$ cat src/rtl/pipe_pkg.sv
// Shared definitions for the pipeline hazard controller: forwarding encoding,
// in-flight writer entry layout and the supported load-latency range.
package pipe_pkg;

  localparam int FWD_REGFILE  = 0;
  localparam int LOAD_LAT_MIN = 1;
  localparam int LOAD_LAT_MAX = 3;
  // Widest register index any instance may use; narrower indices are zero-extended.
  localparam int RD_MAX_W     = 8;

  typedef struct packed {
    logic                valid;
    logic [RD_MAX_W-1:0] rd;
    logic                is_load;
  } inflight_entry_t;

endpackage

$ cat src/rtl/pipe_hazard_ctrl_if.sv
// ID-side bundle of the hazard controller: decoded ID fields, EX/MEM status
// inputs and the stage enables / forwarding selects it returns.
interface pipe_hazard_ctrl_if #(
  parameter int REG_AW = 5,
  parameter int SEL_W  = 2
);
  logic              id_valid;
  logic [REG_AW-1:0] id_rs1;
  logic [REG_AW-1:0] id_rs2;
  logic              id_use_rs1;
  logic              id_use_rs2;
  logic [REG_AW-1:0] id_rd;
  logic              id_reg_write;
  logic              id_is_load;
  logic              ex_redirect;
  logic              mem_busy;

  logic              pc_write;
  logic              if_id_write;
  logic              if_id_flush;
  logic              id_ex_bubble;
  logic              pipe_freeze;
  logic [SEL_W-1:0]  fwd_sel_rs1;
  logic [SEL_W-1:0]  fwd_sel_rs2;

  modport master (
    output id_valid, id_rs1, id_rs2, id_use_rs1, id_use_rs2, id_rd,
           id_reg_write, id_is_load, ex_redirect, mem_busy,
    input  pc_write, if_id_write, if_id_flush, id_ex_bubble, pipe_freeze,
           fwd_sel_rs1, fwd_sel_rs2
  );

  modport slave (
    input  id_valid, id_rs1, id_rs2, id_use_rs1, id_use_rs2, id_rd,
           id_reg_write, id_is_load, ex_redirect, mem_busy,
    output pc_write, if_id_write, if_id_flush, id_ex_bubble, pipe_freeze,
           fwd_sel_rs1, fwd_sel_rs2
  );
endinterface

$ cat src/rtl/pipe_hazard_ctrl_inflight_table.sv
// Shift table of in-flight writers (EX, M1..M_L, WB) with a youngest-first
// match encoder for the two ID source operands.
module inflight_table
  import pipe_pkg::*;
#(
  parameter int REG_AW   = 5,
  parameter int LOAD_LAT = 1,
  parameter int POS_W    = $clog2(LOAD_LAT + 2)
) (
  input  logic                   clk,
  input  logic                   reset,
  input  logic                   shift_en,
  input  logic                   push_valid,
  input  logic [REG_AW-1:0]      push_rd,
  input  logic                   push_is_load,
  input  logic [1:0][REG_AW-1:0] src_idx,
  input  logic [1:0]             src_use,
  output logic [1:0]             src_hit,
  output logic [1:0][POS_W-1:0]  src_pos,
  output logic [1:0]             src_is_load
);

  localparam int DEPTH = LOAD_LAT + 2;

  inflight_entry_t tbl [DEPTH];
  inflight_entry_t push_e;

  // A write to x0 is architecturally a no-op, so it never occupies a slot.
  always_comb begin
    push_e         = '0;
    push_e.valid   = push_valid && (push_rd != '0);
    push_e.rd      = RD_MAX_W'(push_rd);
    push_e.is_load = push_is_load;
  end

  always_ff @(posedge clk) begin
    if (reset) begin
      for (int p = 0; p < DEPTH; p++) tbl[p] <= '0;
    end else if (shift_en) begin
      tbl[0] <= push_e;
      for (int p = 1; p < DEPTH; p++) tbl[p] <= tbl[p-1];
    end
  end

  // Scan oldest to youngest so the lowest position overwrites any older hit.
  always_comb begin
    src_hit     = '0;
    src_pos     = '0;
    src_is_load = '0;
    for (int s = 0; s < 2; s++) begin
      for (int p = DEPTH - 1; p >= 0; p--) begin
        if (src_use[s] && (src_idx[s] != '0) && tbl[p].valid &&
            (tbl[p].rd == RD_MAX_W'(src_idx[s]))) begin
          src_hit[s]     = 1'b1;
          src_pos[s]     = POS_W'(p);
          src_is_load[s] = tbl[p].is_load;
        end
      end
    end
  end

endmodule

$ cat src/rtl/pipe_hazard_ctrl.sv
// Hazard controller beside ID: stage enables, flush/bubble/freeze and registered
// forwarding selects. HAZARD_PERF_CNT_EN adds stall_cnt/flush_cnt outputs.
module pipe_hazard_ctrl
  import pipe_pkg::*;
#(
  parameter int REG_AW   = 5,
  parameter int LOAD_LAT = 1,
  parameter int SEL_W    = $clog2(LOAD_LAT + 2)
) (
  input  logic               clk,
  input  logic               reset,
  pipe_hazard_ctrl_if.slave  hz
`ifdef HAZARD_PERF_CNT_EN
  ,
  output logic [31:0]        stall_cnt,
  output logic [31:0]        flush_cnt
`endif
);

  logic [1:0][REG_AW-1:0] src_idx;
  logic [1:0]             src_use;
  logic [1:0]             src_hit;
  logic [1:0][SEL_W-1:0]  src_pos;
  logic [1:0]             src_is_load;
  logic                   load_use;
  logic                   issue;
  logic [1:0][SEL_W-1:0]  next_sel;

  assign src_idx[0] = hz.id_rs1;
  assign src_idx[1] = hz.id_rs2;
  assign src_use[0] = hz.id_use_rs1;
  assign src_use[1] = hz.id_use_rs2;

  inflight_table #(
    .REG_AW   (REG_AW),
    .LOAD_LAT (LOAD_LAT),
    .POS_W    (SEL_W)
  ) u_table (
    .clk          (clk),
    .reset        (reset),
    .shift_en     (!hz.mem_busy),
    .push_valid   (issue && hz.id_reg_write),
    .push_rd      (hz.id_rd),
    .push_is_load (hz.id_is_load),
    .src_idx      (src_idx),
    .src_use      (src_use),
    .src_hit      (src_hit),
    .src_pos      (src_pos),
    .src_is_load  (src_is_load)
  );

  // A load whose data is still short of the last M stage cannot be forwarded yet.
  always_comb begin
    load_use = 1'b0;
    for (int s = 0; s < 2; s++) begin
      if (src_hit[s] && src_is_load[s] && (src_pos[s] < SEL_W'(LOAD_LAT)))
        load_use = 1'b1;
    end
    load_use = load_use && hz.id_valid;
  end

  always_comb begin
    hz.pc_write     = 1'b1;
    hz.if_id_write  = 1'b1;
    hz.if_id_flush  = 1'b0;
    hz.id_ex_bubble = 1'b0;
    hz.pipe_freeze  = 1'b0;
    issue           = 1'b0;
    if (reset) begin
      hz.pc_write     = 1'b0;
      hz.if_id_write  = 1'b0;
      hz.if_id_flush  = 1'b1;
      hz.id_ex_bubble = 1'b1;
    end else if (hz.mem_busy) begin
      hz.pipe_freeze  = 1'b1;
      hz.pc_write     = 1'b0;
      hz.if_id_write  = 1'b0;
    end else if (hz.ex_redirect) begin
      hz.if_id_flush  = 1'b1;
      hz.id_ex_bubble = 1'b1;
    end else if (load_use) begin
      hz.pc_write     = 1'b0;
      hz.if_id_write  = 1'b0;
      hz.id_ex_bubble = 1'b1;
    end else begin
      issue = hz.id_valid;
    end
  end

  // A WB-position hit reads through the write-first regfile, so it selects 0.
  always_comb begin
    next_sel = '0;
    for (int s = 0; s < 2; s++) begin
      next_sel[s] = SEL_W'(FWD_REGFILE);
      if (issue && src_hit[s] && (src_pos[s] <= SEL_W'(LOAD_LAT)))
        next_sel[s] = src_pos[s] + SEL_W'(1);
    end
  end

  always_ff @(posedge clk) begin
    if (reset) begin
      hz.fwd_sel_rs1 <= SEL_W'(FWD_REGFILE);
      hz.fwd_sel_rs2 <= SEL_W'(FWD_REGFILE);
    end else if (!hz.mem_busy) begin
      hz.fwd_sel_rs1 <= next_sel[0];
      hz.fwd_sel_rs2 <= next_sel[1];
    end
  end

`ifdef HAZARD_PERF_CNT_EN
  always_ff @(posedge clk) begin
    if (reset) begin
      stall_cnt <= '0;
      flush_cnt <= '0;
    end else if (!hz.mem_busy) begin
      if (hz.ex_redirect)  flush_cnt <= flush_cnt + 32'd1;
      else if (load_use)   stall_cnt <= stall_cnt + 32'd1;
    end
  end
`endif

endmodule
$ cat src/flat_wrapper.sv
// flat-port wrapper written by rule: the top's interface ports become plain ports
module pipe_hazard_ctrl_flat import pipe_pkg::*;
#(
  parameter int REG_AW   = 5,
  parameter int LOAD_LAT = 1,
  parameter int SEL_W    = $clog2(LOAD_LAT + 2)
)
  (clk, reset, hz_id_valid, hz_id_rs1, hz_id_rs2, hz_id_use_rs1, hz_id_use_rs2, hz_id_rd, hz_id_reg_write, hz_id_is_load, hz_ex_redirect, hz_mem_busy, hz_pc_write, hz_if_id_write, hz_if_id_flush, hz_id_ex_bubble, hz_pipe_freeze, hz_fwd_sel_rs1, hz_fwd_sel_rs2);
  pipe_hazard_ctrl_if #(.REG_AW(REG_AW), .SEL_W(SEL_W)) hz_i ();
  input  logic clk;
  input  logic reset;
  input wire logic [$bits(hz_i.id_valid)-1:0] hz_id_valid;
  input wire logic [$bits(hz_i.id_rs1)-1:0] hz_id_rs1;
  input wire logic [$bits(hz_i.id_rs2)-1:0] hz_id_rs2;
  input wire logic [$bits(hz_i.id_use_rs1)-1:0] hz_id_use_rs1;
  input wire logic [$bits(hz_i.id_use_rs2)-1:0] hz_id_use_rs2;
  input wire logic [$bits(hz_i.id_rd)-1:0] hz_id_rd;
  input wire logic [$bits(hz_i.id_reg_write)-1:0] hz_id_reg_write;
  input wire logic [$bits(hz_i.id_is_load)-1:0] hz_id_is_load;
  input wire logic [$bits(hz_i.ex_redirect)-1:0] hz_ex_redirect;
  input wire logic [$bits(hz_i.mem_busy)-1:0] hz_mem_busy;
  output wire logic [$bits(hz_i.pc_write)-1:0] hz_pc_write;
  output wire logic [$bits(hz_i.if_id_write)-1:0] hz_if_id_write;
  output wire logic [$bits(hz_i.if_id_flush)-1:0] hz_if_id_flush;
  output wire logic [$bits(hz_i.id_ex_bubble)-1:0] hz_id_ex_bubble;
  output wire logic [$bits(hz_i.pipe_freeze)-1:0] hz_pipe_freeze;
  output wire logic [$bits(hz_i.fwd_sel_rs1)-1:0] hz_fwd_sel_rs1;
  output wire logic [$bits(hz_i.fwd_sel_rs2)-1:0] hz_fwd_sel_rs2;
  assign hz_i.id_valid = hz_id_valid;
  assign hz_i.id_rs1 = hz_id_rs1;
  assign hz_i.id_rs2 = hz_id_rs2;
  assign hz_i.id_use_rs1 = hz_id_use_rs1;
  assign hz_i.id_use_rs2 = hz_id_use_rs2;
  assign hz_i.id_rd = hz_id_rd;
  assign hz_i.id_reg_write = hz_id_reg_write;
  assign hz_i.id_is_load = hz_id_is_load;
  assign hz_i.ex_redirect = hz_ex_redirect;
  assign hz_i.mem_busy = hz_mem_busy;
  assign hz_pc_write = hz_i.pc_write;
  assign hz_if_id_write = hz_i.if_id_write;
  assign hz_if_id_flush = hz_i.if_id_flush;
  assign hz_id_ex_bubble = hz_i.id_ex_bubble;
  assign hz_pipe_freeze = hz_i.pipe_freeze;
  assign hz_fwd_sel_rs1 = hz_i.fwd_sel_rs1;
  assign hz_fwd_sel_rs2 = hz_i.fwd_sel_rs2;
  pipe_hazard_ctrl #(.REG_AW(REG_AW), .LOAD_LAT(LOAD_LAT), .SEL_W(SEL_W)) u_core (.clk(clk), .reset(reset), .hz(hz_i));
endmodule
$ cat config.mk
export PLATFORM = ihp-sg13g2
export DESIGN_NAME = pipe_hazard_ctrl_flat
export DESIGN_NICKNAME = d
export VERILOG_FILES = /design/src/rtl/pipe_pkg.sv /design/src/rtl/pipe_hazard_ctrl_if.sv /design/src/rtl/pipe_hazard_ctrl_inflight_table.sv /design/src/rtl/pipe_hazard_ctrl.sv /design/src/flat_wrapper.sv
export SDC_FILE = /design/constraint.sdc
export NUM_CORES = 1
export LEC_CHECK = 0
export BUFFER_PORTS_ARGS = -buffer_cell sg13g2_buf_2
export CAP_MARGIN = 20
export CORE_MARGIN = 25
export CORE_UTILIZATION = 34
export CTS_CLUSTER_SIZE = 4
export DETAILED_ROUTE_END_ITERATION = 7
export GPL_TIMING_DRIVEN = 0
export REMOVE_ABC_BUFFERS = 1
export SYNTH_ARGS = -nofsm -noshare
export SYNTH_HDL_FRONTEND = slang
export SYNTH_SLANG_ARGS = --single-unit
$ cat constraint.sdc
create_clock -name clk -period 1 [get_ports clk]
set_input_delay 0.1 -clock clk [delete_from_list [all_inputs] [get_ports clk]]
set_output_delay 0.1 -clock clk [all_outputs]
set_load 0.01 [all_outputs]
==> results of run 1 <==
==> area by class of cell <==
type                       count  share of cell area
timing repair buffer          61              0.1924
clock buffer                   5             0.02759
tie                           17             0.04690
clock inverter                 3            0.006207
inverter                       6             0.01241
sequential                    17              0.3200
multi-input combinational    101              0.3945
==> cell families after synthesis <==
family                    synth area share
and+or+nand+nor                     0.2731
AOI/OAI and AO/OA                   0.1158
DFF                                 0.4322
buffers and inverters              0.03202
xor gates and xnor gates            0.1431
other                             0.003766
==> worst paths after layout <==
kind / endpoint / slack (ps)
max reg2reg: u_core.hz.fwd_sel_rs2[1] / -230
min reg2reg: u_core.hz.fwd_sel_rs2[1] / 280
max: hz_id_ex_bubble / -300
min: u_core.u_table.tbl[0][9] / 100
==> metal layers <==
metal	routed length, µm	part of all wire
Metal3	1882	0.40
Metal4	92	0.020
Metal5	0	0
Metal2	2717	0.58
==> state kept, by name, indices dropped and copies added, names as in the netlist <==
name and cells:
u_core.u_table.tbl 13, u_core.hz.fwd_sel_rs2 2, u_core.hz.fwd_sel_rs1 2
==> placed cells by master (no fill, tap or decap), types with 3 or more instances in the layout <==
| cell type | count |
|---|---|
| a21oi_1 | 13 |
| nand3_1 | 6 |
| buf_4 | 5 |
| xnor2_1 | 6 |
| inv_1 | 9 |
| a21oi_2 | 3 |
| dfrbpq_1 | 12 |
| buf_2 | 35 |
| nor4_1 | 4 |
| tiehi | 17 |
| xor2_1 | 13 |
| dfrbpq_2 | 5 |
| nand2_1 | 33 |
| o21ai_1 | 3 |
| buf_1 | 26 |
| nand4_1 | 4 |
==> critical path, cell delays in order (launching register included) <==
cell	delay, ps
dfrbpq_2	200
or2_1	100
a221oi_1	180
nand3_1	190
a21oi_2	130
a21o_1	130
buf_2	80
==> report_power, final <==
group / internal [µW] / switching [µW]
Combinational: 89.6 / 100
Clock: 192 / 162
Sequential: 946 / 14.0
==> stage by stage <==
step | hold slack (ps) | instances | total power [µW] | utilization | TNS (ps)
finish | 95.99 | 210 | 1505 | 0.4924 | -1155
global route | 89.86 | 210 | 1575 | 0.4924 | -1623
CTS | 90.96 | 207 | 1503 | 0.4849 | -1085
detailed placement | 273.8 | 179 | 1129 | 0.4394 | -855.4
global placement | 268.6 | 173 | 1117 | 0.4312 | -611.4
floorplan | 152.7 | 141 | 1045 | - | 0
==> timing repair <==
| item | 4_1_cts | 5_1_grt |
|---|---|---|
| setup endpoints to repair | 7 | 8 |
| pin swaps | 9 | 15 |
| hold buffers | 0 | 0 |
| setup buffers | 20 | 7 |
| gates resized for setup | 4 | 7 |
==> metrics, run 1 <==
worst setup path class=flop to output pin; dpl ws=-200.9 ps; Reg2Reg Depth=11; global route overflow=0; dpl cell area=between 2000 and 2500 µm²; grt Metal4 use=0.001183; RSZ-0062 raised after global routing=yes; nets@finish=233; global-route wire length before repair=7185 µm; fill count=338; Die Area=15,700 µm²; Ys Warns=1; GRT Total Usage=0.04208; Worst VDD drop=0.01787 V; Most used DFF post-synth=dfrbpq_1; pwr dens=~570 nW/µm²; io pins=33; Tmin final=1299 ps; Worst EP required=900 ps; Clock Latency Late Sink=approximately 180 ps; antenna viol nets, final=0; Total Wirelength=4692 µm; Num Clock Sinks=17; Synth Register Bits=17; initial core utilization=0.3606; fin. max-slew vios=0; Synth top area share=0.4322; status=complete, but fails checks; Peak Freq=770.0 MHz; H-tree levels=2; wire per inst=22.34 µm; Chip Width=125.3 µm; area taken by multi-input logic gates=roughly 1000 µm²; Longest Clk Path Bufs=2; CP max FO=4; number of distinct library cells after synthesis=22; Worst-Margin Slew=205.4 ps; ranking of synthesized cells by area=dfrbpq_1 43%, nand2_1 12%, xor2_1 9.8%; CP startpoint=u_core.u_table.tbl[0][5]; area of the core=approximately 5300 µm²; HP Class=input port to flop; sequential fraction of the synthesis area=0.4322; failing checks=negative setup slack; via count=1,077; crit path capture type=output pin; fin worst setup slack=-298.7 ps; diode count=0; pin count of the biggest net entering global routing=9; CP Launch Type=flop; Worst Skew=2.686 ps; n_taps=0; initial antenna violation count=0; vias in the first global route=1,109; register area=841.9 µm²; max-fanout violation count=0; Synth Instances=129; area grow syn2layout=36.53%; worst min-delay path startpoint=hz_id_reg_write; Slew HR=0.9181; Clock Tree Root=buf_4; drt pass-1 iters=4; Via density=slightly above 5; Final period util=1.299; Iter 0 DRT Violations=60; Syn Area/Cell=14.94 µm²; GR Layer Usage Metal2=0.1124; maxcap violations=0; reg2reg start=u_core.u_table.tbl[0][2]; global routing usage on Metal3=0.06109; final hold vios=0; die span in y=125.3 µm; most frequent cell after synthesis=nand2_1; Static Leakage=0.1767 µW; Mapped Area=1927 µm²; Post-synth top cells=33 x nand2_1, 17 x dfrbpq_1, 14 x a21oi_1, 13 x xor2_1; layout cell share with drive strength beyond 1=0.2524; dpl hpwl=3640 µm; DRC Markers=0; Worst-path clk slew=40 ps; Critical Path AT=1200 ps; Setup Viol. Count Final=8; Port Buffers=32; Synth area leader=dfrbpq_1; fin area=2631 µm²; Hold Path Depth=3; Placer Congestion=0.4984; row count=19; TritonCTS clock tree=built; total CTS buffers=5; global route hottest layer=Metal2
(Power assumes the default switching activity.)
==> inputs of run 2 (changes only) <==
--- a/config.mk
+++ b/config.mk
@@ -13,6 +13,7 @@
 export DETAILED_ROUTE_END_ITERATION = 7
 export GPL_TIMING_DRIVEN = 0
 export REMOVE_ABC_BUFFERS = 1
+export SKIP_CTS_REPAIR_TIMING = 1
 export SYNTH_ARGS = -nofsm -noshare
 export SYNTH_HDL_FRONTEND = slang
 export SYNTH_SLANG_ARGS = --single-unit
==> run 2 against run 1 <==
  * The flow still finishes with violations (negative setup slack)
  * Sequential power about the same
  * Die area unchanged
  * Combinational power decreased by 12%
  * Sequential cell count unchanged
  * Worst setup slack got worse by 45 ps
  * Global-route usage decreased by 0.32 points
  * Critical path depth unchanged
  * Cell area decreased by 4.8%
  * Critical endpoint unchanged
==> metrics, run 2 (synthesized netlist as in run 1, its figures left out) <==
wire per inst=22.49 µm (was 22.34 µm); Critical Path AT=1240 ps (was 1200 ps); max-fanout violation count=0 (unchanged); Clock Tree Root=buf_4 (unchanged); Slew HR=0.9167 (was 0.9181); Chip Width=125.3 µm (unchanged); initial core utilization=0.3606 (unchanged); Peak Freq=744.3 MHz (was 770.0 MHz); placed cell count=179 (unchanged); final hold vios=0 (unchanged); nets@finish=218 (was 233); highest-count cells in the layout ignoring fill and taps=33 x nand2_1, 33 x buf_2, 17 x tiehi (was 35 x buf_2, 33 x nand2_1, 26 x buf_1); RSZ-0062 raised after global routing=yes (unchanged); Clock Latency Late Sink=190 ps (was 180 ps); diode count=0 (unchanged); Die Area=15,700 µm² (unchanged); Longest Clk Path Bufs=2 (unchanged); Worst EP required=900 ps (about the same); maxcap violations=0 (unchanged); GRT Total Usage=0.03893 (was 0.04208); pin count of the biggest net entering global routing=9 (unchanged); Regs by FF count=u_core.u_table.tbl x13, u_core.hz.fwd_sel_rs1 x2, u_core.hz.fwd_sel_rs2 x2 (unchanged); via count=1,021 (was 1,077); fin. max-slew vios=0 (unchanged); die span in y=125.3 µm (unchanged); DRC Markers=0 (unchanged); global-route wire length before repair=6660 µm (was 7185 µm); Worst-path clk slew=40 ps (about the same); antenna viol nets, final=0 (unchanged); crit path capture type=output pin (unchanged); area of the core=5343 µm² (unchanged); global route overflow=0 (unchanged); io pins=33 (unchanged); non-filler cells, final=195 (was 210); dpl cell area=2348 µm² (unchanged); CP max FO=5 (was 4); failing checks=negative setup slack (unchanged); n_taps=0 (unchanged); Static Leakage=0.1836 µW (was 0.1767 µW); total CTS buffers=5 (unchanged); Port Buffers=32 (unchanged); max reg flops=13 (unchanged); fin worst setup slack=-343.6 ps (was -298.7 ps); Tot Pwr=1481 µW (was 1505 µW); TritonCTS clock tree=built (unchanged); HP Class=input port to flop (unchanged); worst setup path class=flop to output pin (unchanged); dpl hpwl=3640 µm (unchanged); fin area=2506 µm² (was 2631 µm²); Top reg by flops=u_core.u_table.tbl (unchanged); CP Launch Type=flop (unchanged); Worst-Margin Slew=208.9 ps (was 205.4 ps); Tmin final=1344 ps (was 1299 ps); status=complete, but fails checks (unchanged); area grow syn2layout=30.04% (was 36.53%); drt pass-1 iters=4 (unchanged); vias in the first global route=1,045 (was 1,109); Layout Utilization=0.4689 (was 0.4924); row count=19 (unchanged); Total Wirelength=4385 µm (was 4692 µm); Num Clock Sinks=17 (unchanged); H-tree levels=2 (unchanged); layout cell share with drive strength beyond 1=0.2410 (was 0.2524); Worst Skew=3.652 ps (was 2.686 ps); fill count=343 (was 338); Final period util=1.344 (was 1.299); pwr dens=591.2 nW/µm² (was 571.9 nW/µm²); Via density=5.236 (was 5.129); Worst VDD drop=0.01780 V (was 0.01787 V); Placer Congestion=0.4984 (unchanged); initial antenna violation count=0 (unchanged); Setup Viol. Count Final=6 (was 8); Iter 0 DRT Violations=66 (was 60)
==> run 2: cell count changes in the layout (fill, tap and decap cells not counted), sizes merged <==
cell  previous run  this run
buf             66        51
==> run 2: path summary, 6_finish.rpt <==
| kind | start | slack (ps) | depth (start not counted) | endpoint |
|---|---|---|---|---|
| min | hz_id_reg_write | 100 | 3 | u_core.u_table.tbl[0][9] |
| min reg2reg | u_core.hz.fwd_sel_rs2[1] | 280 | 2 | u_core.hz.fwd_sel_rs2[1] |
| max reg2reg | u_core.u_table.tbl[0][5] | -100 | 6 | u_core.u_table.tbl[0][9] |
| max | u_core.u_table.tbl[0][5] | -340 | 6 | hz_id_ex_bubble |
==> run 2: layout make-up <==
cell class / instances / area, µm² / area share
clock inverters: 3 / 16.33 / 0.006517
clock buffers: 5 / 72.58 / 0.02896
flip-flops and latches: 17 / 838.3 / 0.3345
tie cells: 17 / 123.4 / 0.04924
inverters: 6 / 32.66 / 0.01303
multi-input cells: 101 / 1029 / 0.4106
repair buffers: 46 / 393.7 / 0.1571
==> run 2: critical path, cell delays in order, from the launching register on <==
cell	delay (ps)
dfrbpq_2	210
or2_1	110
a221oi_1	200
nand3_1	200
a21oi_2	130
a21o_1	120
buf_2	80
==> run 2: metal layers <==
layer | vias to the layer above | wire length [µm] | GRT usage
Metal5 | - | 0 | 0
Metal4 | 0 | 81 | 0.001183
Metal3 | 16 | 1841 | 0.06018
Metal2 | 446 | 2462 | 0.09905
Metal1 | 559 | - | -
==> run 2: power breakdown <==
part	total [µW]	switching, µW	internal, µW
Combinational	167	90.1	77.3
Clock	355	162	192
Sequential	959	15.0	944
Total	1480	267	1210
==> run 2: metrics by stage <==
stage	setup slack [ps]	hold slack, ps	TNS (ps)
2_1_floorplan	29.66	152.7	0
3_3_place_gp	-167.1	268.6	-611.4
3_5_place_dp	-200.9	273.8	-855.4
4_1_cts	-409.9	84.13	-1386
5_1_grt	-438.1	89.93	-1708
6_report	-343.6	95.68	-1177
